This design was run with a modified .lib file in place of the original IHP SG13G2 PDK's. Gate delays, capacitances and power were changed (see the excerpt below), so these are not the results of the original IHP SG13G2. The PDK's .lef, .gds and wire RC files are unchanged.

==> src/rtl/drive_nav_ctrl.sv <==
// drive_nav_ctrl: semi-auto / auto navigation controller for the car.
//
// Operation: OFF -> WAIT at a fork -> TURN (timed) -> SETTLE (blind straight)
// -> CRUISE (straight, watching the detectors) -> back to WAIT at the next fork.
// In semi-auto, WAIT pops operator commands from a FIFO. In auto, WAIT picks
// the first open side using a right-hand rule (right, front, left, U-turn).
//
// Ports:
//   sys_clk, rst_n        clock, asynchronous active-low reset
//   power_on, power_off   one-cycle pulses; power_off has priority
//   auto_mode             0 = queue-driven, 1 = detector-driven (read in WAIT)
//   cmd_valid, cmd_dir    operator command offer (00 S, 01 L, 10 R, 11 U)
//   cmd_ready             queue accepts a command (powered and not full)
//   det                   {back,right,left,front}, 1 = wall present
//   go_straight/back/left/right  registered motion commands
//   state_o               current state encoding
//   q_count               queue occupancy
//   fork_o                one-cycle pulse when CRUISE reaches a fork
//   uart_byte             {2'b10,2'b00,go_right,go_left,go_back,go_straight}
module drive_nav_ctrl #(
  parameter int unsigned TURN_CYCLES = 90_000_000,
  parameter int unsigned MOVE_CYCLES = 30_000_000,
  parameter int unsigned QDEPTH      = 4,
  parameter int unsigned CNT_W       = 28
) (
  input  logic                      sys_clk,
  input  logic                      rst_n,
  input  logic                      power_on,
  input  logic                      power_off,
  input  logic                      auto_mode,
  input  logic                      cmd_valid,
  input  logic [1:0]                cmd_dir,
  output logic                      cmd_ready,
  input  logic [3:0]                det,
  output logic                      go_straight,
  output logic                      go_back,
  output logic                      go_left,
  output logic                      go_right,
  output logic [2:0]                state_o,
  output logic [$clog2(QDEPTH):0]   q_count,
  output logic                      fork_o,
  output logic [7:0]                uart_byte
);

  localparam int unsigned PTR_W = $clog2(QDEPTH);
  localparam int unsigned QC_W  = PTR_W + 1;

  localparam logic [CNT_W-1:0] TURN_LAST  = CNT_W'(TURN_CYCLES - 1);
  localparam logic [CNT_W-1:0] UTURN_LAST = CNT_W'(2 * TURN_CYCLES - 1);
  localparam logic [CNT_W-1:0] MOVE_LAST  = CNT_W'(MOVE_CYCLES - 1);
  localparam logic [QC_W-1:0]  FULL_CNT   = QC_W'(QDEPTH);

  typedef enum logic [2:0] {
    S_OFF    = 3'd0,
    S_WAIT   = 3'd1,
    S_TURN   = 3'd2,
    S_SETTLE = 3'd3,
    S_CRUISE = 3'd4
  } state_e;

  typedef enum logic [1:0] {
    DIR_STRAIGHT = 2'b00,
    DIR_LEFT     = 2'b01,
    DIR_RIGHT    = 2'b10,
    DIR_UTURN    = 2'b11
  } dir_e;

  state_e            state_q, state_d;
  dir_e              dir_q, dir_d;
  dir_e              auto_dir, take_dir;
  logic [CNT_W-1:0]  timer_q, timer_d;
  logic [PTR_W-1:0]  wr_ptr_q, wr_ptr_d, rd_ptr_q, rd_ptr_d;
  logic [QC_W-1:0]   count_q, count_d;
  logic [1:0]        mem_q [QDEPTH];
  logic              fork_q, fork_d;
  logic              go_straight_q, go_straight_d;
  logic              go_left_q, go_left_d;
  logic              go_right_q, go_right_d;
  logic              cmd_ready_q, cmd_ready_d;
  logic              push, pop, take;
  logic              unused_det;

  // The back detector plays no part in navigation here.
  assign unused_det = det[3];

  assign push = cmd_valid && cmd_ready_q;

  // Right-hand rule: right, then front, then left, else U-turn.
  always_comb begin
    if (!det[2])      auto_dir = DIR_RIGHT;
    else if (!det[0]) auto_dir = DIR_STRAIGHT;
    else if (!det[1]) auto_dir = DIR_LEFT;
    else              auto_dir = DIR_UTURN;
  end

  always_comb begin
    // NOTE: every signal gets a default first so no path through the case
    // leaves it unassigned; otherwise synthesis infers a latch.
    state_d  = state_q;
    dir_d    = dir_q;
    timer_d  = timer_q;
    fork_d   = 1'b0;
    pop      = 1'b0;
    take     = 1'b0;
    take_dir = DIR_STRAIGHT;

    unique case (state_q)
      S_OFF: if (power_on) state_d = S_WAIT;
      S_WAIT: begin
        if (auto_mode) begin
          take     = 1'b1;
          take_dir = auto_dir;
        end else if (count_q != '0) begin
          // The queue is read from registered state, so a command pushed
          // this cycle cannot be popped before the next one.
          take     = 1'b1;
          pop      = 1'b1;
          take_dir = dir_e'(mem_q[rd_ptr_q]);
        end
        if (take) begin
          dir_d   = take_dir;
          timer_d = '0;
          state_d = (take_dir == DIR_STRAIGHT) ? S_SETTLE : S_TURN;
        end
      end
      S_TURN: begin
        if (timer_q == ((dir_q == DIR_UTURN) ? UTURN_LAST : TURN_LAST)) begin
          state_d = S_SETTLE;
          timer_d = '0;
        end else begin
          timer_d = timer_q + CNT_W'(1);
        end
      end
      S_SETTLE: begin
        if (timer_q == MOVE_LAST) begin
          state_d = S_CRUISE;
          timer_d = '0;
        end else begin
          timer_d = timer_q + CNT_W'(1);
        end
      end
      S_CRUISE: begin
        // Open left, open right or blocked front all mean a fork.
        if (!det[1] || !det[2] || det[0]) begin
          state_d = S_WAIT;
          fork_d  = 1'b1;
        end
      end
      default: state_d = S_OFF;
    endcase

    if (power_off) begin
      state_d = S_OFF;
      timer_d = '0;
      fork_d  = 1'b0;
      pop     = 1'b0;
    end
  end

  always_comb begin
    if (power_off) begin
      wr_ptr_d = '0;
      rd_ptr_d = '0;
      count_d  = '0;
    end else begin
      // Pointers are log2(QDEPTH) wide, so they wrap on their own.
      wr_ptr_d = wr_ptr_q + PTR_W'(push);
      rd_ptr_d = rd_ptr_q + PTR_W'(pop);
      count_d  = count_q + QC_W'(push) - QC_W'(pop);
    end
  end

  // Outputs are computed from next state so they line up with state_o.
  assign go_straight_d = (state_d == S_SETTLE) || (state_d == S_CRUISE);
  assign go_left_d     = (state_d == S_TURN) && (dir_d == DIR_LEFT);
  assign go_right_d    = (state_d == S_TURN) &&
                         ((dir_d == DIR_RIGHT) || (dir_d == DIR_UTURN));
  assign cmd_ready_d   = (state_d != S_OFF) && (count_d != FULL_CNT);

  // NOTE: sequential state uses non-blocking assignments so every register
  // samples its pre-edge inputs regardless of statement order.
  always_ff @(posedge sys_clk or negedge rst_n) begin
    if (!rst_n) begin
      state_q       <= S_OFF;
      dir_q         <= DIR_STRAIGHT;
      timer_q       <= '0;
      wr_ptr_q      <= '0;
      rd_ptr_q      <= '0;
      count_q       <= '0;
      fork_q        <= 1'b0;
      go_straight_q <= 1'b0;
      go_left_q     <= 1'b0;
      go_right_q    <= 1'b0;
      cmd_ready_q   <= 1'b0;
    end else begin
      state_q       <= state_d;
      dir_q         <= dir_d;
      timer_q       <= timer_d;
      wr_ptr_q      <= wr_ptr_d;
      rd_ptr_q      <= rd_ptr_d;
      count_q       <= count_d;
      fork_q        <= fork_d;
      go_straight_q <= go_straight_d;
      go_left_q     <= go_left_d;
      go_right_q    <= go_right_d;
      cmd_ready_q   <= cmd_ready_d;
    end
  end

  // NOTE: queue storage has no reset; entries are only read when count_q
  // says they were written, so clearing them would be wasted logic.
  always_ff @(posedge sys_clk) begin
    if (push) mem_q[wr_ptr_q] <= cmd_dir;
  end

  assign cmd_ready   = cmd_ready_q;
  assign go_straight = go_straight_q;
  assign go_left     = go_left_q;
  assign go_right    = go_right_q;
  assign go_back     = 1'b0;
  assign state_o     = state_q;
  assign q_count     = count_q;
  assign fork_o      = fork_q;
  assign uart_byte   = {2'b10, 2'b00, go_right_q, go_left_q, 1'b0, go_straight_q};

endmodule

==> config.mk <==
export PLATFORM = ihp-sg13g2
export DESIGN_NAME = drive_nav_ctrl
export DESIGN_NICKNAME = d
export VERILOG_FILES = /design/src/rtl/drive_nav_ctrl.sv
export SDC_FILE = /design/constraint.sdc
export NUM_CORES = 1
export LEC_CHECK = 0
export BUFFER_PORTS_ARGS = -buffer_cell sg13g2_buf_2
export CAP_MARGIN = 5
export CORE_MARGIN = 35
export CORE_UTILIZATION = 59
export CTS_CLUSTER_SIZE = 6
export DETAILED_ROUTE_END_ITERATION = 8
export GPL_ROUTABILITY_DRIVEN = 0
export LIB_FILES = /design/modified/sg13g2_stdcell_typ_1p20V_25C.lib
export PLACE_DENSITY = 0.82
export SLEW_MARGIN = 0
export SYNTH_ARGS = -nofsm -noshare
export SYNTH_HDL_FRONTEND = slang
export SYNTH_SLANG_ARGS = --single-unit
export TNS_END_PERCENT = 1
==> constraint.sdc <==
create_clock -name sys_clk -period 2.32 [get_ports sys_clk]
set_input_delay 0.116 -clock sys_clk [delete_from_list [all_inputs] [get_ports sys_clk]]
set_output_delay 0.116 -clock sys_clk [all_outputs]
set_load 0.01 [all_outputs]
==> ihp-sg13g2_excerpts/config.mk <==
# Excerpt of ihp-sg13g2/config.mk
# The design's config.mk overrides what is set with ?=.
export DONT_USE_CELLS += \
sg13g2_lgcp_1 \
sg13g2_sighold \
sg13g2_slgcp_1 \
sg13g2_dfrbp_2
export MIN_ROUTING_LAYER    ?= Metal2
export MAX_ROUTING_LAYER    ?= Metal5
==> ihp-sg13g2_excerpts/tech.lef <==
# Excerpt of ihp-sg13g2/lef/sg13g2_tech.lef
LAYER Metal2
  TYPE ROUTING ;
  DIRECTION VERTICAL ;
  PITCH 0.48 ;
  WIDTH 0.20 ;
END Metal2
LAYER Metal3
  TYPE ROUTING ;
  DIRECTION HORIZONTAL ;
  PITCH 0.42 ;
  WIDTH 0.20 ;
END Metal3
LAYER Metal4
  TYPE ROUTING ;
  DIRECTION VERTICAL ;
  PITCH 0.48 ;
  WIDTH 0.20 ;
END Metal4
LAYER Metal5
  TYPE ROUTING ;
  DIRECTION HORIZONTAL ;
  PITCH 0.42 ;
  WIDTH 0.20 ;
END Metal5
# Excerpt of ihp-sg13g2/lef/sg13g2_stdcell.lef
SITE CoreSite
  CLASS CORE ;
  SIZE 0.48 BY 3.78 ;
END CoreSite
==> ihp-sg13g2_excerpts/setRC.tcl <==
# Excerpt of ihp-sg13g2/setRC.tcl
# Resistance in kohm and capacitance in pF, per um of wire. Final timing uses extracted values instead.
set_layer_rc -layer Metal2 -resistance 2.53519E-03 -capacitance 1.69121E-04
set_layer_rc -layer Metal3 -resistance 1.54329E-03 -capacitance 1.82832E-04
set_layer_rc -layer Metal4 -resistance 6.31424E-04 -capacitance 1.66454E-04
set_layer_rc -layer Metal5 -resistance 6.84051E-04 -capacitance 8.57431E-05
set_wire_rc -signal -resistance 2.07259E-03 -capacitance 1.73072E-04
set_wire_rc -clock -resistance 2.48603E-03 -capacitance 1.44812E-04
==> ihp-sg13g2_excerpts/modified/cells.lib <==
/* modified .lib (not the original values) */
/* An excerpt, not the whole library; the values are the modified ones that the flow read. Cells:
   for some kinds of gate, the type with the most instances after synthesis of run 1. It also covers
   part of the worst setup path after layout of run 1. Some of that path's arcs have their delay
   table, with only the index points near the path's slews and loads. Of an arc's conditions, only
   those that set its delay on the path are kept. Further tables are examples, with their first few
   index points only. Everything else is left out. */
/* /design/modified/sg13g2_stdcell_typ_1p20V_25C.lib (modified) */
library (sg13g2_stdcell_typ_1p20V_25C) {
  delay_model : table_lookup;
  capacitive_load_unit (1,pf);
  leakage_power_unit : "1pW";
  time_unit : "1ns";
  voltage_unit : "1V";
  nom_voltage : 1.2;
  power_lut_template (POWER_7x7ds1) {
    variable_1 : input_transition_time;
    variable_2 : total_output_net_capacitance;
  }
  lu_table_template (TIMING_DELAY_7x7ds1) {
    variable_1 : input_net_transition;
    variable_2 : total_output_net_capacitance;
  }
  power_lut_template (passive_POWER_7x1ds1) {
    variable_1 : input_transition_time;
  }
  cell (sg13g2_a21oi_1) {
    area : 9.072;
    cell_leakage_power : 176.295;
    pin (Y) {
      direction : "output";
      function : "!((A1*A2)+B1)";
    }
    pin (A1) {
      direction : "input";
      capacitance : 0.00370712;
      rise_capacitance : 0.00367268;
      fall_capacitance : 0.00374156;
    }
    pin (A2) {
      direction : "input";
      capacitance : 0.00375087;
      rise_capacitance : 0.00380786;
      fall_capacitance : 0.00369389;
    }
    pin (B1) {
      direction : "input";
      capacitance : 0.0035403;
      rise_capacitance : 0.00362702;
      fall_capacitance : 0.00345358;
    }
  }
  cell (sg13g2_a221oi_1) {
    area : 14.5152;
    pin (Y) {
      direction : "output";
      function : "!((A1*A2)+(B1*B2)+C1)";
      timing () {
        related_pin : "B2";
        timing_sense : negative_unate;
        timing_type : combinational;
        when : "(A1 * !A2 * B1 * !C1)";
        cell_rise (TIMING_DELAY_7x7ds1) {
          index_1 ("0.174, 0.3294");
          index_2 ("0.001, 0.0234");
          values ( \
            "0.185837, 0.429922", \
            "0.22427, 0.490867" \
          );
        }
      }
    }
    pin (A1) {
      direction : "input";
      capacitance : 0.00364886;
      rise_capacitance : 0.00361774;
      fall_capacitance : 0.00367998;
    }
    pin (A2) {
      direction : "input";
      capacitance : 0.00369304;
      rise_capacitance : 0.00375243;
      fall_capacitance : 0.00363365;
    }
    pin (B1) {
      direction : "input";
      capacitance : 0.00359717;
      rise_capacitance : 0.00358694;
      fall_capacitance : 0.00360741;
    }
    pin (B2) {
      direction : "input";
      capacitance : 0.00371533;
      rise_capacitance : 0.00379486;
      fall_capacitance : 0.00363581;
    }
    pin (C1) {
      direction : "input";
      capacitance : 0.00351276;
      rise_capacitance : 0.00360805;
      fall_capacitance : 0.00341747;
    }
  }
  cell (sg13g2_and2_1) {
    area : 9.072;
    cell_leakage_power : 184.397;
    pin (X) {
      direction : "output";
      function : "(A*B)";
    }
    pin (A) {
      direction : "input";
      capacitance : 0.00294937;
      rise_capacitance : 0.00295147;
      fall_capacitance : 0.00294726;
    }
    pin (B) {
      direction : "input";
      capacitance : 0.0029419;
      rise_capacitance : 0.00300382;
      fall_capacitance : 0.00287998;
    }
  }
  cell (sg13g2_and4_1) {
    area : 14.5152;
    pin (X) {
      direction : "output";
      function : "(A*B*C*D)";
      timing () {
        related_pin : "B";
        timing_sense : positive_unate;
        timing_type : combinational;
        cell_rise (TIMING_DELAY_7x7ds1) {
          index_1 ("0.0966, 0.174");
          index_2 ("0.001, 0.0234, 0.039");
          values ( \
            "0.155476, 0.23814, 0.283123", \
            "0.178754, 0.262865, 0.308032" \
          );
        }
      }
    }
    pin (A) {
      direction : "input";
      capacitance : 0.00274893;
      rise_capacitance : 0.00273342;
      fall_capacitance : 0.00276444;
    }
    pin (B) {
      direction : "input";
      capacitance : 0.00289512;
      rise_capacitance : 0.0029351;
      fall_capacitance : 0.00285512;
    }
    pin (C) {
      direction : "input";
      capacitance : 0.00288978;
      rise_capacitance : 0.00294057;
      fall_capacitance : 0.002839;
    }
    pin (D) {
      direction : "input";
      capacitance : 0.00289901;
      rise_capacitance : 0.00296075;
      fall_capacitance : 0.00283727;
    }
  }
  cell (sg13g2_buf_1) {
    area : 7.2576;
    cell_leakage_power : 125.761;
    pin (X) {
      direction : "output";
      function : "A";
      timing () {
        related_pin : "A";
        timing_sense : positive_unate;
        timing_type : combinational;
        cell_rise (TIMING_DELAY_7x7ds1) {
          index_1 ("0.0186, 0.0966");
          index_2 ("0.001, 0.0234, 0.039");
          values ( \
            "0.0492039, 0.114162, 0.157302", \
            "0.0821446, 0.147736, 0.190946" \
          );
        }
      }
    }
    pin (A) {
      direction : "input";
      capacitance : 0.00314611;
      rise_capacitance : 0.00318689;
      fall_capacitance : 0.00310533;
    }
  }
  cell (sg13g2_dfrbpq_1) {
    area : 48.9888;
    cell_leakage_power : 699.407;
    pin (Q) {
      direction : "output";
      function : "IQ";
      timing () {
        related_pin : "CLK";
        timing_sense : non_unate;
        timing_type : rising_edge;
        cell_rise (TIMING_DELAY_7x7ds1) {
          index_1 ("0.0186, 0.0966, 0.174");
          index_2 ("0.0234, 0.039");
          values ( \
            "0.250358, 0.299305", \
            "0.293463, 0.342541", \
            "0.322332, 0.371398" \
          );
        }
      }
    }
    pin (CLK) {
      direction : "input";
      capacitance : 0.00390525;
      rise_capacitance : 0.00418678;
      fall_capacitance : 0.00357679;
      internal_power () {
        rise_power (passive_POWER_7x1ds1) {
          index_1 ("0.0186, 0.0966");
          values ( \
            "0.0145818, 0.0140719" \
          );
        }
      }
    }
    pin (D) {
      direction : "input";
      capacitance : 0.00200166;
      rise_capacitance : 0.00198744;
      fall_capacitance : 0.00201591;
    }
    pin (RESET_B) {
      direction : "input";
      capacitance : 0.00717219;
      rise_capacitance : 0.00718619;
      fall_capacitance : 0.00716052;
    }
    ff (IQ,IQN) {
      clear : "RESET_B'";
      clocked_on : "CLK";
      next_state : "D";
    }
  }
  cell (sg13g2_inv_1) {
    area : 5.4432;
    cell_leakage_power : 97.0249;
    pin (Y) {
      direction : "output";
      function : "!(A)";
      timing () {
        related_pin : "A";
        timing_sense : negative_unate;
        timing_type : combinational;
        cell_rise (TIMING_DELAY_7x7ds1) {
          index_1 ("0.0186, 0.0966, 0.174");
          index_2 ("0.001, 0.0234");
          values ( \
            "0.0195365, 0.0806521", \
            "0.0378417, 0.12101", \
            "0.0469863, 0.152978" \
          );
        }
      }
    }
    pin (A) {
      direction : "input";
      capacitance : 0.00332624;
      rise_capacitance : 0.00338627;
      fall_capacitance : 0.00326622;
    }
  }
  cell (sg13g2_mux2_1) {
    area : 18.144;
    cell_leakage_power : 317.777;
    pin (X) {
      direction : "output";
      function : "(!S*A0)+(S*A1)";
      timing () {
        related_pin : "A0";
        timing_sense : positive_unate;
        timing_type : combinational;
        cell_rise (TIMING_DELAY_7x7ds1) {
          index_1 ("0.0186, 0.0966");
          index_2 ("0.001, 0.0234, 0.039");
          values ( \
            "0.104202, 0.197346, 0.255893", \
            "0.151042, 0.244625, 0.3033" \
          );
        }
      }
    }
    pin (A0) {
      direction : "input";
      capacitance : 0.00367033;
      rise_capacitance : 0.00372637;
      fall_capacitance : 0.00361427;
    }
    pin (A1) {
      direction : "input";
      capacitance : 0.00380769;
      rise_capacitance : 0.00386351;
      fall_capacitance : 0.00375186;
    }
    pin (S) {
      direction : "input";
      capacitance : 0.00666641;
      rise_capacitance : 0.0067275;
      fall_capacitance : 0.00660532;
    }
  }
  cell (sg13g2_nand3_1) {
    area : 9.072;
    cell_leakage_power : 152.573;
    pin (Y) {
      direction : "output";
      function : "!(A*B*C)";
    }
    pin (A) {
      direction : "input";
      capacitance : 0.00316775;
      rise_capacitance : 0.00320731;
      fall_capacitance : 0.00312818;
    }
    pin (B) {
      direction : "input";
      capacitance : 0.00331044;
      rise_capacitance : 0.0034264;
      fall_capacitance : 0.00319448;
    }
    pin (C) {
      direction : "input";
      capacitance : 0.00327709;
      rise_capacitance : 0.00341028;
      fall_capacitance : 0.0031439;
    }
  }
  cell (sg13g2_nand4_1) {
    area : 10.8864;
    pin (Y) {
      direction : "output";
      function : "!(A*B*C*D)";
      timing () {
        related_pin : "B";
        timing_sense : negative_unate;
        timing_type : combinational;
        cell_fall (TIMING_DELAY_7x7ds1) {
          index_1 ("0.0966, 0.174, 0.3294");
          index_2 ("0.001, 0.0234");
          values ( \
            "0.121381, 0.351531", \
            "0.14442, 0.389494", \
            "0.17771, 0.458535" \
          );
        }
      }
    }
    pin (A) {
      direction : "input";
      capacitance : 0.00315813;
      rise_capacitance : 0.00319272;
      fall_capacitance : 0.00312354;
    }
    pin (B) {
      direction : "input";
      capacitance : 0.00331137;
      rise_capacitance : 0.00341768;
      fall_capacitance : 0.00320506;
    }
    pin (C) {
      direction : "input";
      capacitance : 0.00333198;
      rise_capacitance : 0.00345226;
      fall_capacitance : 0.00321169;
    }
    pin (D) {
      direction : "input";
      capacitance : 0.00329927;
      rise_capacitance : 0.0034334;
      fall_capacitance : 0.00316516;
    }
  }
  cell (sg13g2_nor2_1) {
    area : 7.2576;
    cell_leakage_power : 157.555;
    pin (Y) {
      direction : "output";
      function : "!(A+B)";
      internal_power () {
        related_pin : "B";
        rise_power (POWER_7x7ds1) {
          index_1 ("0.0186, 0.0966");
          index_2 ("0.001, 0.0234, 0.039");
          values ( \
            "0.00244761, 0.00290542, 0.00290816", \
            "0.00235621, 0.00262787, 0.00266679" \
          );
        }
      }
    }
    pin (A) {
      direction : "input";
      capacitance : 0.00413532;
      rise_capacitance : 0.00409656;
      fall_capacitance : 0.00417408;
    }
    pin (B) {
      direction : "input";
      capacitance : 0.00396992;
      rise_capacitance : 0.00407017;
      fall_capacitance : 0.00386966;
    }
  }
  cell (sg13g2_nor2b_2) {
    area : 12.7008;
    pin (Y) {
      direction : "output";
      function : "!(A+!B_N)";
      timing () {
        related_pin : "B_N";
        timing_sense : positive_unate;
        timing_type : combinational;
        cell_rise (TIMING_DELAY_7x7ds1) {
          index_1 ("0.174, 0.3294");
          index_2 ("0.001, 0.0468");
          values ( \
            "0.175869, 0.344926", \
            "0.221831, 0.39287" \
          );
        }
      }
    }
    pin (A) {
      direction : "input";
      capacitance : 0.00771344;
      rise_capacitance : 0.00792605;
      fall_capacitance : 0.00750085;
    }
    pin (B_N) {
      direction : "input";
      capacitance : 0.00364544;
      rise_capacitance : 0.00370603;
      fall_capacitance : 0.00358485;
    }
  }
  cell (sg13g2_o21ai_1) {
    area : 9.072;
    cell_leakage_power : 169.698;
    pin (Y) {
      direction : "output";
      function : "!((A1+A2)*B1)";
      timing () {
        related_pin : "A1";
        timing_sense : negative_unate;
        timing_type : combinational;
        cell_rise (TIMING_DELAY_7x7ds1) {
          index_1 ("0.0186, 0.0966, 0.174");
          index_2 ("0.001, 0.0234, 0.039");
          values ( \
            "0.0855571, 0.286243, 0.42366", \
            "0.122046, 0.327721, 0.4655", \
            "0.145772, 0.363219, 0.501503" \
          );
        }
      }
    }
    pin (A1) {
      direction : "input";
      capacitance : 0.00448416;
      rise_capacitance : 0.00460736;
      fall_capacitance : 0.00436096;
    }
    pin (A2) {
      direction : "input";
      capacitance : 0.004443;
      rise_capacitance : 0.00469163;
      fall_capacitance : 0.00419437;
    }
    pin (B1) {
      direction : "input";
      capacitance : 0.00426881;
      rise_capacitance : 0.00438849;
      fall_capacitance : 0.00414912;
    }
  }
  cell (sg13g2_or2_1) {
    area : 9.072;
    cell_leakage_power : 205.662;
    pin (X) {
      direction : "output";
      function : "(A+B)";
      timing () {
        related_pin : "A";
        timing_sense : positive_unate;
        timing_type : combinational;
        cell_rise (TIMING_DELAY_7x7ds1) {
          index_1 ("0.0186, 0.0966");
          index_2 ("0.001, 0.0234");
          values ( \
            "0.0434024, 0.0942026", \
            "0.0720184, 0.123222" \
          );
        }
      }
    }
    pin (A) {
      direction : "input";
      capacitance : 0.00227125;
      rise_capacitance : 0.00226256;
      fall_capacitance : 0.00227993;
    }
    pin (B) {
      direction : "input";
      capacitance : 0.00211335;
      rise_capacitance : 0.00216104;
      fall_capacitance : 0.00206565;
    }
  }
  cell (sg13g2_tiehi) {
    area : 7.2576;
    cell_leakage_power : 123.1;
    pin (L_HI) {
      direction : "output";
      function : "1";
    }
  }
  cell (sg13g2_xnor2_1) {
    area : 14.5152;
    cell_leakage_power : 307.732;
    pin (Y) {
      direction : "output";
      function : "!(A^B)";
      timing () {
        related_pin : "A";
        timing_sense : non_unate;
        timing_type : combinational;
        cell_rise (TIMING_DELAY_7x7ds1) {
          index_1 ("0.0186, 0.0966");
          index_2 ("0.001, 0.0234");
          values ( \
            "0.0734347, 0.25166", \
            "0.110616, 0.295087" \
          );
        }
      }
      internal_power () {
        related_pin : "B";
        rise_power (POWER_7x7ds1) {
          index_1 ("0.0186, 0.0966");
          index_2 ("0.001, 0.0234, 0.039");
          values ( \
            "0.0124093, 0.0123577, 0.0120762", \
            "0.0118833, 0.0121292, 0.0120694" \
          );
        }
      }
    }
    pin (A) {
      direction : "input";
      capacitance : 0.00601532;
      rise_capacitance : 0.00605083;
      fall_capacitance : 0.0059798;
    }
    pin (B) {
      direction : "input";
      capacitance : 0.00544449;
      rise_capacitance : 0.00546728;
      fall_capacitance : 0.0054217;
    }
  }
}
Results with the modified .lib:
[Word-level counts from Yosys, hierarchy flattened]
Memories as Yosys holds them, arrays and structs flattened.
Index checks and enable logic that the tools add are counted.
Word-level totals
  word-level logic and storage cells: 84
  bits in registers: 45
  memories kept: 1
  memory bits (writable): 8
Cells by class
  $add $sub $neg: 5
  equal/unequal tests: 15
  multiplexer cells: 36
  reduce and logical (&&, ||, !) cells: 16
Memories
  mem_q: depth 4, bits a word 2, rd ports 1, clocked after Yosys merged registers in 0, write ports 1, RTL line 74  | logic [1:0] mem_q [QDEPTH];
Operator list (count)
  28-bit two-way mux: 5
  28-bit case mux with 3 select lines: 1
  28-bit by 1-bit adder with 28-bit output, second input constant: 1
  28-bit by 25-bit equality test with 1-bit output, second input constant: 1
  28-bit equality test: 1
  3-bit two-way mux: 7
  2-bit two-way mux: 10
  3-bit case mux with 5 select lines: 1
  3-bit by 2-bit equality test with 1-bit output, second input constant: 4
  1-bit two-way mux: 12
  2-bit equality test, second input constant: 3
  3-bit equality test, second input constant: 2
  3-bit != test, second input constant: 2
  3-bit nonzero test: 2
  2-bit by 1-bit adder with 2-bit output: 2
  1-bit logical AND: 4
  1-bit logical OR: 4
  4-bit nonzero test: 1
  3-bit by 1-bit adder with 3-bit output: 1
  3-bit by 1-bit equality test with 1-bit output, second input constant: 1
  3-bit logical NOT: 1
  3-bit by 1-bit subtractor with 3-bit output: 1
  2-bit by 1-bit equality test with 1-bit output, second input constant: 1
  1-bit logical NOT: 2
  other kinds (2): 2

[Longest topological paths before layout]
Gate-level depths: netlist of run 1.
  depth after elaboration: 12
  mapped depth: 7
  gate-level depth less buffers: 7

[Least setup slack after synthesis of run 1]
Ideal clock, no wire load.
  path kind: reg-to-reg
  from: reg timer_q[0]
  to: reg go_left_q (netlist: go_left)
  clock period less this slack: 1.777 ns
  data required time: 2.184 ns
  cell stages (with the launch flop): 7
  arrival time: 1.641 ns
  path buffers: 0
  library setup time: 0.136 ns
  setup slack: 0.543 ns
  cell sequence: dfrbpq_1 nand4_1 nor4_2 nand4_1 a221oi_1 nor2b_2 and4_1
Between the ends
  word-level cells in the longest chain between the ends: 6
  elaborated cells between the ends (all ways): 8
  classes of those cells: 3 x eq/ne; 4 x mux; 1 x reduce/logical
Ends and longest elaborated chain
  from (decl): RTL line 71  | logic [CNT_W-1:0] timer_q, timer_d;
  from (signal assigned): RTL line 198  | timer_q <= timer_d;
  28-bit by 25-bit equality test with 1-bit output / 28-bit equality test (equally long branches): RTL line 135, 127
  3-bit two-way mux, on equally long branches: RTL line 135, 127
  3-bit case mux with 5 select lines (*): RTL line 107  | unique case (state_q)
  3-bit two-way mux (*): RTL line 152  | if (power_off) begin
  3-bit by 2-bit equality test with 1-bit output (*): RTL line 175  | assign go_left_d = (state_d == S_TURN) && (dir_d == DIR_LEFT);
  1-bit logical AND (*): RTL line 175
  named net go_left_d: RTL line 77  | logic go_left_q, go_left_d;
  to (signal assigned): RTL line 204  | go_left_q <= go_left_d;
  to (decl): RTL line 77
The timed path passes the listed nets; every way through them passes the cells marked *.
A chain may end at the register's enable or synchronous reset.

[Worst setup path after layout of run 1]
Same ends and word-level chain as after synthesis.

[The excerpt's cells in the synthesized netlist of run 1]
Cells by type
  dfrbpq_1: count 53, total area 2596.4 µm²
  nor2_1: count 39, total area 283.0 µm²
  nand3_1: count 26, total area 235.9 µm²
  xnor2_1: count 17, total area 246.8 µm²
  and2_1: count 17, total area 154.2 µm²
  inv_1: count 15, total area 81.6 µm²
  o21ai_1: count 13, total area 117.9 µm²
  mux2_1: count 12, total area 217.7 µm²
  nand4_1: count 12, total area 130.6 µm²
  buf_1: count 12, total area 87.1 µm²
  a21oi_1: count 10, total area 90.7 µm²
  and4_1: count 6, total area 87.1 µm²
  or2_1: count 4, total area 36.3 µm²
  a221oi_1: count 3, total area 43.5 µm²
  nor2b_2: count 2, total area 25.4 µm²
  tiehi: count 1, total area 7.3 µm²
  other types (18): count 85, total area 970.6 µm²
  total: count 327, total area 5412.2 µm²

[Slew, load and delay along the final worst setup path of run 1]
With extracted wires. A load is pins plus wire; the timer also models wire resistance, so a delay can differ from the table's value at that load.
Launch
  path kind: reg-to-reg
  launch clock arrival: 0.2568 ns
Arcs
  dfrbpq_1: timing arc CLK to Q, transitions rise to rise, input wire delay 0.0000 ns, slew at the input 0.0595 ns, fanout 7, output load 0.0301 pF, cell delay 0.2940 ns, arrival at the output 0.5508 ns
  nand4_1: timing arc B to Y, transitions rise to fall, input wire delay 0.0003 ns, slew at the input 0.1444 ns, fanout 2, output load 0.0148 pF, cell delay 0.2826 ns, arrival at the output 0.8336 ns
  nor4_2: timing arc C to Y, transitions fall to rise, input wire delay 0.0002 ns, slew at the input 0.2471 ns, fanout 4, output load 0.0180 pF, cell delay 0.3132 ns, arrival at the output 1.1471 ns
  nand4_1: timing arc B to Y, transitions rise to fall, input wire delay 0.0003 ns, slew at the input 0.2742 ns, fanout 2, output load 0.0121 pF, cell delay 0.2990 ns, arrival at the output 1.4464 ns
  a221oi_1: timing arc B2 to Y, transitions fall to rise, input wire delay 0.0002 ns, slew at the input 0.2515 ns, fanout 2, output load 0.0147 pF, cell delay 0.3609 ns, arrival at the output 1.8075 ns
  nor2b_2: timing arc B_N to Y, transitions rise to rise, input wire delay 0.0001 ns, slew at the input 0.3012 ns, fanout 4, output load 0.0214 pF, cell delay 0.2896 ns, arrival at the output 2.0971 ns
  and4_1: timing arc B to X, transitions rise to rise, input wire delay 0.0003 ns, slew at the input 0.1441 ns, fanout 1, output load 0.0026 pF, cell delay 0.1758 ns, arrival at the output 2.2732 ns
At the end point
  arrival time: 2.2732 ns
  data required time: 2.4410 ns
  setup slack: 0.1678 ns

Results with the modified .lib:
==> reports/results.txt, run 1 <==
R2R Path End: go_left
Critical path endpoint category: flip-flop
Count of cells resized by post-cts repair: 0
Setup TNS Final: 0 ns
Routed Antenna Nets: 0
Number of global-route vias before repair: 2490
Tap cells: 0
Die Ht: 166 µm
Cell chosen for the clock root: buf_4
Post-synth top cells: dfrbpq_1 (53), nor2_1 (39), nand3_1 (26)
Syn Inst Count: 327
Synth top area share: 48.0%
Initial Util: 62.5%
Reg-to-reg setup timing slack: 0.17 ns
Max VDD drop: 7.05 mV
Reg2Reg Depth: 6
Final Cycle Share: 92.8%
Inserted Clock Buffers: 9
PwrDens: 419 mW/mm²
Share of cells above drive strength 1: 11.3%
H-tree lvl count: 3
Num rows: 24
Worst hold path type: in -> reg
Setup Crit Path Kind: reg -> reg
Final wirelength: 9710 µm
Crit Path Max Fanout: 7
Die area: 0.0275 mm²
Fin. max-slew vios: 0
Startpoint types: flip-flop
CP required: 2.44 ns
FF-to-FF Start: timer_q[0]
Top-count cell post-synth: dfrbpq_1
LEAKAGE: 0.373 µW
WP data arrival: 2.27 ns
IO buf count: 24
Area growth from synthesis to layout: 9.19%
Hold path cells: 2
Metal4 wire length: 164 µm
Area of the multi-input gates: 0.00262 mm²
Slew @ Worst Pin: 0.416 ns
Hold buffer count at CTS: 0
Metal3 wire length: 4520 µm
Total iterations of the first detailed-routing run: 4
Fin worst setup slack: 0.168 ns
Diode count: 0
Post-Syn Area: 0.00541 mm²
Register bit total from synthesis: 53
Final core utilization: 68.2%
DRC Markers: 0
Number of I/O pins: 32
Pin count of the biggest net entering global routing: 9
CTS max path bufs: 2
DIE WIDTH: 166 µm
F_max: 465 MHz
Vias per cell: 6.28
CTS sink cnt: 53
Syn. warnings: 1
WL/cell: 25.6 µm
Worst-path clk slew: 0.06 ns
Initial antenna violation count: 0
Wire length on Metal2: 5020 µm
Latest clock arrival within the worst-skew pair: 0.26 ns
Final setup fails: 0
Worst slack at placement: 0.214 ns
Worst Hold Endpoint: state_o[0]
Post-synth top area cell: dfrbpq_1
Skew final: 0.00685 ns
GR Util All Layers: 4.81%
Max-cap viol count: 0
Area occupied by registers: 0.00260 mm²
Most used DFF post-synth: dfrbpq_1
First-pass GRT wire length: 15600 µm
Status: finished clean
Hold path start: power_off
HPWL after detailed placement: 7800 µm
Max-fanout violation count: 0
Grt ovf: 0
Post-CTS setup buffers: 0
Fillers: 424
Top post-synthesis cells by area: dfrbpq_1 (48%), nor2_1 (5.2%), xnor2_1 (4.6%), nand3_1 (4.4%), mux2_1 (4.0%)
Pwr Total: 2470 µW
Final hold violations: 0
Post-layout min period: 2.15 ns
Worst slew margin: 83.4%
Total Nets Final: 391
Syn Area/Cell: 16.6 µm²
Register area share after synthesis: 48.0%
RSZ-0062 raised after global routing: false
Vias: 2385
Core area: 0.00867 mm²
Initial detailed-routing violation count: 143
Distinct cells, synth: 34
CTS tree: done
## layout make-up
class | instances | share of cell area [%]
sequential | 53 | 43.9
clock buffer | 12 | 2.67
timing repair buffer | 42 | 5.89
inverter | 15 | 1.38
multi-input combinational | 244 | 44.4
tie | 14 | 1.72
## worst max path at each step
| stage | from | endpoint | slack [ns] | cells past startpoint |
|---|---|---|---|---|
| 4_1_cts | timer_q[0] | go_left | 0.19 | 6 |
| 3_5_place_dp | timer_q[0] | go_left | 0.21 | 6 |
| 6_report | timer_q[0] | go_left | 0.17 | 6 |
| 5_1_grt | timer_q[0] | go_left | 0.03 | 6 |
| 2_1_floorplan | timer_q[0] | go_left | 0.54 | 6 |
| 3_3_place_gp | timer_q[0] | go_left | 0.29 | 6 |
## cell usage in the layout, fill, tap and decap left out, drive strengths merged, types with 12 or more instances in the layout
| cell | count |
|---|---|
| dfrbpq | 53 |
| inv | 15 |
| nor2 | 39 |
| xor2 | 13 |
| buf | 54 |
| o21ai | 13 |
| mux2 | 12 |
| nor3 | 15 |
| nand4 | 12 |
| nand2 | 21 |
| and2 | 17 |
| nand3 | 26 |
| xnor2 | 17 |
## logic make-up after synthesis
logic type	count (synthesis)	synth area share (%)
muxes	14	5.43
AOI/OAI and AO/OA	33	6.20
xor gates and xnor gates	30	8.05
and+or+nand+nor	167	28.8
other	2	0.268
buffers and inverters	28	3.29
DFF	53	48.0
## sequential cells by signal, indices dropped and copies added, names as in the netlist
name and count:
cmd_ready 1, go_left 1, mem_q 8, dir_q 2
state_o 3, go_straight 1, q_count 3, wr_ptr_q 2
timer_q 28, go_right 1, rd_ptr_q 2, fork_o 1
## critical path: stages, from the launching register on
cell      delay [ns]
dfrbpq_1        0.29
nand4_1         0.28
nor4_2          0.31
nand4_1         0.30
a221oi_1        0.36
nor2b_2         0.29
and4_1          0.18
## stage by stage
step           hold WS [ns]  std cells  cell area (µm²)
3_3_place_gp          0.351        368             5750
3_5_place_dp          0.358        368             5750
5_1_grt              0.0769        380             5910
4_1_cts              0.0725        380             5910
6_report             0.0883        380             5910
2_1_floorplan         0.226        339             5500
## layer usage
metal	vias up	part of all wire, %	track usage [%]
Metal4	0	1.7	0
Metal2	1081	52	11.2
Metal1	1270	-	-
Metal5	-	0	0
Metal3	34	47	8.32
## where the power goes
part | internal [µW] | total, µW | switching, µW
registers | 1740 | 1780 | 41.2
clock network | 219 | 460 | 241
logic | 107 | 237 | 130
Note: power is estimated with default switching activity, not from simulation.
==> inputs of run 2 (changes only) <==
- CORE_ASPECT_RATIO: not set -> 1.5
- PLACE_DENSITY: 0.82 -> 0.91
Results with the modified .lib:
==> reports/results.txt, run 2 (synthesis results as in run 1) <==
Max-cap viol count: 0
Int Pwr: 2060 µW
IO buf count: 24
Worst slew margin: 84.0%
Max-fanout violation count: 0
GR Util All Layers: 4.86%
DIE WIDTH: 148 µm
CP required: 2.44 ns
Startpoint types: flip-flop
Count of cells resized by post-cts repair: 0
CP cell instances: nand4_1, nor4_2, nand4_1, a221oi_1, nor2b_2, and4_1
Initial detailed-routing violation count: 152
Number of global-route vias before repair: 2359
Hold buffer count at CTS: 0
Sequential power share: 71.9%
Net Sw Power: 407 µW
Worst Hold Endpoint: timer_q[4]
Die area: 0.0278 mm²
Worst hold path type: in -> reg
Number of I/O pins: 32
CTS max path bufs: 2
Setup TNS Final: 0 ns
Worst slack at placement: 0.217 ns
Sw Share: 16.5%
Tap cells: 0
Max reg flops: 28
Status: finished clean
Crit Path Max Fanout: 7
Most frequent cells in the layout: dfrbpq_1 (53), nor2_1 (39), buf_2 (27), nand3_1 (26), nand2_1 (20)
Largest regs: timer_q x28, mem_q x8
Die Ht: 187 µm
Grt ovf: 0
Worst path most repeated cell: nand4_1
Slowest CP cell: a221oi_1
Total iterations of the first detailed-routing run: 4
Total Nets Final: 391
Combinational power share: 9.5%
Post-layout min period: 2.18 ns
Inserted Clock Buffers: 9
R2R Path End: go_left
Most flops, register: timer_q
Final setup fails: 0
Reg2Reg Depth: 6
CTS tree: done
Worst-path clk slew: 0.06 ns
WP data arrival: 2.30 ns
HPWL after detailed placement: 7860 µm
Share of cells above drive strength 1: 11.3%
Setup Crit Path Kind: reg -> reg
Max incr delay on CP: 0.36 ns
Fin worst setup slack: 0.136 ns
Most common cell after layout, fill and taps aside: dfrbpq_1
PwrDens: 418 mW/mm²
Post-CTS setup buffers: 0
Area growth from synthesis to layout: 9.19%
Final hold violations: 0
Pwr Total: 2470 µW
F_max: 458 MHz
Num rows: 30
Initial Util: 61.4%
Latest clock arrival within the worst-skew pair: 0.26 ns
Reg-to-reg setup timing slack: 0.14 ns
Final Cycle Share: 94.2%
Final wirelength: 9860 µm
LEAKAGE: 0.392 µW
Vias: 2538
CTS sink cnt: 53
DRC Markers: 0
Part of the power in the clock network: 18.6%
Initial antenna violation count: 0
FF-to-FF Start: timer_q[0]
Pin count of the biggest net entering global routing: 9
H-tree lvl count: 3
Slew @ Worst Pin: 0.400 ns
WL/cell: 26.0 µm
Vias per cell: 6.68
Cell chosen for the clock root: buf_4
Hold path cells: 2
Hold path start: power_off
Skew final: 0.00888 ns
Fin. max-slew vios: 0
RSZ-0062 raised after global routing: false
Routed Antenna Nets: 0
Critical path endpoint category: flip-flop
Diode count: 0
Fillers: 438
Core area: 0.00882 mm²
First-pass GRT wire length: 15400 µm
Max VDD drop: 4.30 mV
run 2: cell counts in the layout (fill, tap and decap cells not counted):
Identical to the previous run, type by type.
run 2: worst max-delay path by stage:
stage	from	endpoint	slack (ns)	cells past startpoint
after CTS	timer_q[0]	go_left	0.15	6
after global placement	timer_q[0]	go_left	0.29	6
final	timer_q[0]	go_left	0.14	6
after global routing	timer_q[0]	go_left	0.004	6
after floorplan	timer_q[0]	go_left	0.54	6
after detailed placement	timer_q[0]	go_left	0.22	6
run 2: per-layer routing:
metal   wire length [µm]  part of all wire [%]  GRT usage [%]  vias up
Metal1                 -                     -              -     1276
Metal4               756                   7.7          0.141        8
Metal2              5340                    54           13.4     1124
Metal5                13                  0.13              0        -
Metal3              3750                    38           6.52      130
run 2: final cells by class:
class	instances	area, µm²	area share, %
tie	14	102	1.72
multi-input combinational	244	2620	44.4
timing repair buffer	42	348	5.89
clock buffer	12	158	2.67
sequential	53	2600	43.9
inverter	15	81.6	1.38
run 2: worst max-delay path, delay by kind of cell (launching register included):
kind | cells | cell delay, ns
and+or+nand+nor | 5 | 1.40
AOI/OAI and AO/OA | 1 | 0.36
DFF | 1 | 0.29
run 2: power groups by stage:
stage	Combinational [µW]	Clock, µW	Sequential, µW
finish	235	459	1770
global route	258	495	1780
CTS	234	468	1770
detailed placement	233	0	1800
global placement	228	0	1800
floorplan	160	0	1790
run 2: through the flow:
| step | area [µm²] | utilization (%) | hold WS (ns) | cells |
|---|---|---|---|---|
| finish | 5910 | 67.0 | 0.0408 | 380 |
| global route | 5910 | 67.0 | 0.0255 | 380 |
| CTS | 5910 | 67.0 | 0.0334 | 380 |
| detailed placement | 5750 | 65.2 | 0.311 | 368 |
| global placement | 5750 | 65.2 | 0.305 | 368 |
| floorplan | 5500 | - | 0.226 | 339 |
==> inputs of run 3 (changes only) <==
- GPL_TIMING_DRIVEN: not set -> 0
Results with the modified .lib:
==> reports/results.txt, run 3 (synthesis results as in run 1) <==
Status: finished clean
CTS max path bufs: 2
Final Cycle Share: 92.5%
Initial detailed-routing violation count: 205
Most frequent cells in the layout: dfrbpq_1 (53), nor2_1 (39), buf_2 (27), nand3_1 (26), buf_1 (26)
CP cell instances: nand4_1, nor4_2, nand4_1, a221oi_1, nor2b_2, and4_1
Tap cells: 0
Max-fanout violation count: 0
Final hold violations: 0
Worst slew margin: 78.2%
Cell chosen for the clock root: buf_4
CTS tree: done
Initial Util: 61.4%
WP data arrival: 2.27 ns
WL/cell: 27.1 µm
Total iterations of the first detailed-routing run: 4
Max incr delay on CP: 0.34 ns
Number of I/O pins: 32
Share of cells above drive strength 1: 11.6%
Startpoint types: flip-flop
Max-cap viol count: 0
GR Util Metal4: 0.391%
CP required: 2.44 ns
Most flops, register: timer_q
GR Util Metal3: 7.01%
H-tree lvl count: 3
Reg-to-reg setup timing slack: 0.17 ns
Metal2 Track Usage GR: 14.0%
Fillers: 434
Top Usage Layer GRT: Metal2
Setup TNS Final: 0 ns
Crit path capture: go_left
Routed Antenna Nets: 0
Most common cell after layout, fill and taps aside: dfrbpq_1
Diode count: 0
DIE WIDTH: 148 µm
F_max: 466 MHz
R2R Path End: go_left
Inserted Clock Buffers: 9
Worst setup path start: timer_q[0]
IO buf count: 23
Number of global-route vias before repair: 2427
Max VDD drop: 4.16 mV
CTS sink cnt: 53
Initial antenna violation count: 0
Fin. max-slew vios: 0
HPWL after detailed placement: 8280 µm
Worst path most repeated cell: nand4_1
Slowest CP cell: a221oi_1
Largest regs: timer_q x28, mem_q x8
Area growth from synthesis to layout: 10.7%
Latest clock arrival within the worst-skew pair: 0.26 ns
Worst hold path type: in -> reg
Num rows: 30
LEAKAGE: 0.383 µW
First-pass GRT wire length: 16300 µm
Skew final: 0.00858 ns
Final setup fails: 0
Setup Crit Path Kind: reg -> reg
Worst slack at placement: 0.180 ns
Critical path endpoint category: flip-flop
Grt ovf: 0
Total Nets Final: 400
Crit Path Max Fanout: 7
Area occupied by registers: 0.00260 mm²
Die area: 0.0278 mm²
PwrDens: 415 mW/mm²
Post-layout min period: 2.15 ns
Hold buffer count at CTS: 0
Die Ht: 187 µm
Pin count of the biggest net entering global routing: 9
Vias: 2548
FF-to-FF Start: timer_q[0]
Fin worst setup slack: 0.174 ns
Final wirelength: 10600 µm
Worst-path clk slew: 0.06 ns
Vias per cell: 6.55
GR Util All Layers: 5.18%
Reg2Reg Depth: 6
Core area: 0.00882 mm²
RSZ-0062 raised after global routing: false
Max reg flops: 28
Area of the multi-input gates: 0.00263 mm²
Slew @ Worst Pin: 0.547 ns
DRC Markers: 0
-- run 3: critical path: cells and delay by family, from the launching register on --
| kind | cells | cell delay [ns] |
|---|---|---|
| simple gates | 5 | 1.38 |
| flops | 1 | 0.29 |
| compound gates | 1 | 0.34 |
-- run 3: layer usage --
layer	vias to the layer above	routed length, µm
Metal1	1293	-
Metal2	1143	5780
Metal3	112	3950
Metal4	0	827
Metal5	-	0
-- run 3: what timing repair did --
item,CTS,global route
endpoints found under the setup margin,0,9
setup buffers,0,2
gates resized for setup,0,1
-- run 3: how the worst min path moves through the flow --
| stage | endpoint | startpoint | cells past startpoint | slack [ns] |
|---|---|---|---|---|
| after floorplan | cmd_ready | rst_n | 0 | 0.23 |
| after detailed placement | mem_q[1][0] | cmd_dir[0] | 2 | 0.39 |
| after global placement | mem_q[1][0] | cmd_dir[0] | 2 | 0.38 |
| after global routing | mem_q[0][0] | cmd_dir[0] | 2 | 0.11 |
| after CTS | mem_q[1][1] | cmd_dir[1] | 2 | 0.11 |
| final | mem_q[1][1] | cmd_dir[1] | 2 | 0.12 |
-- run 3: cell type report --
class	count	share of cell area, %
Multi-Input combinational cell	244	44.0
Clock buffer	12	2.63
Sequential cell	53	43.3
Timing Repair Buffer	38	5.42
Tie cell	14	1.70
Buffer	13	1.60
Inverter	15	1.36
-- run 3: through the flow --
step	hold slack (ns)	util [%]	instance area, µm²	cells	power (µW)
2_1_floorplan	0.226	-	5500	339	1950
3_3_place_gp	0.381	64.7	5710	362	2020
3_5_place_dp	0.386	65.8	5800	375	2040
4_1_cts	0.113	67.6	5960	387	2490
5_1_grt	0.111	68.0	5990	389	2550
6_report	0.125	68.0	5990	389	2490
-- run 3: power by group --
group	total [µW]	switching (µW)	internal (µW)
combinational	246	135	110
sequential	1770	38.6	1740
clock	466	246	219
total	2490	420	2060
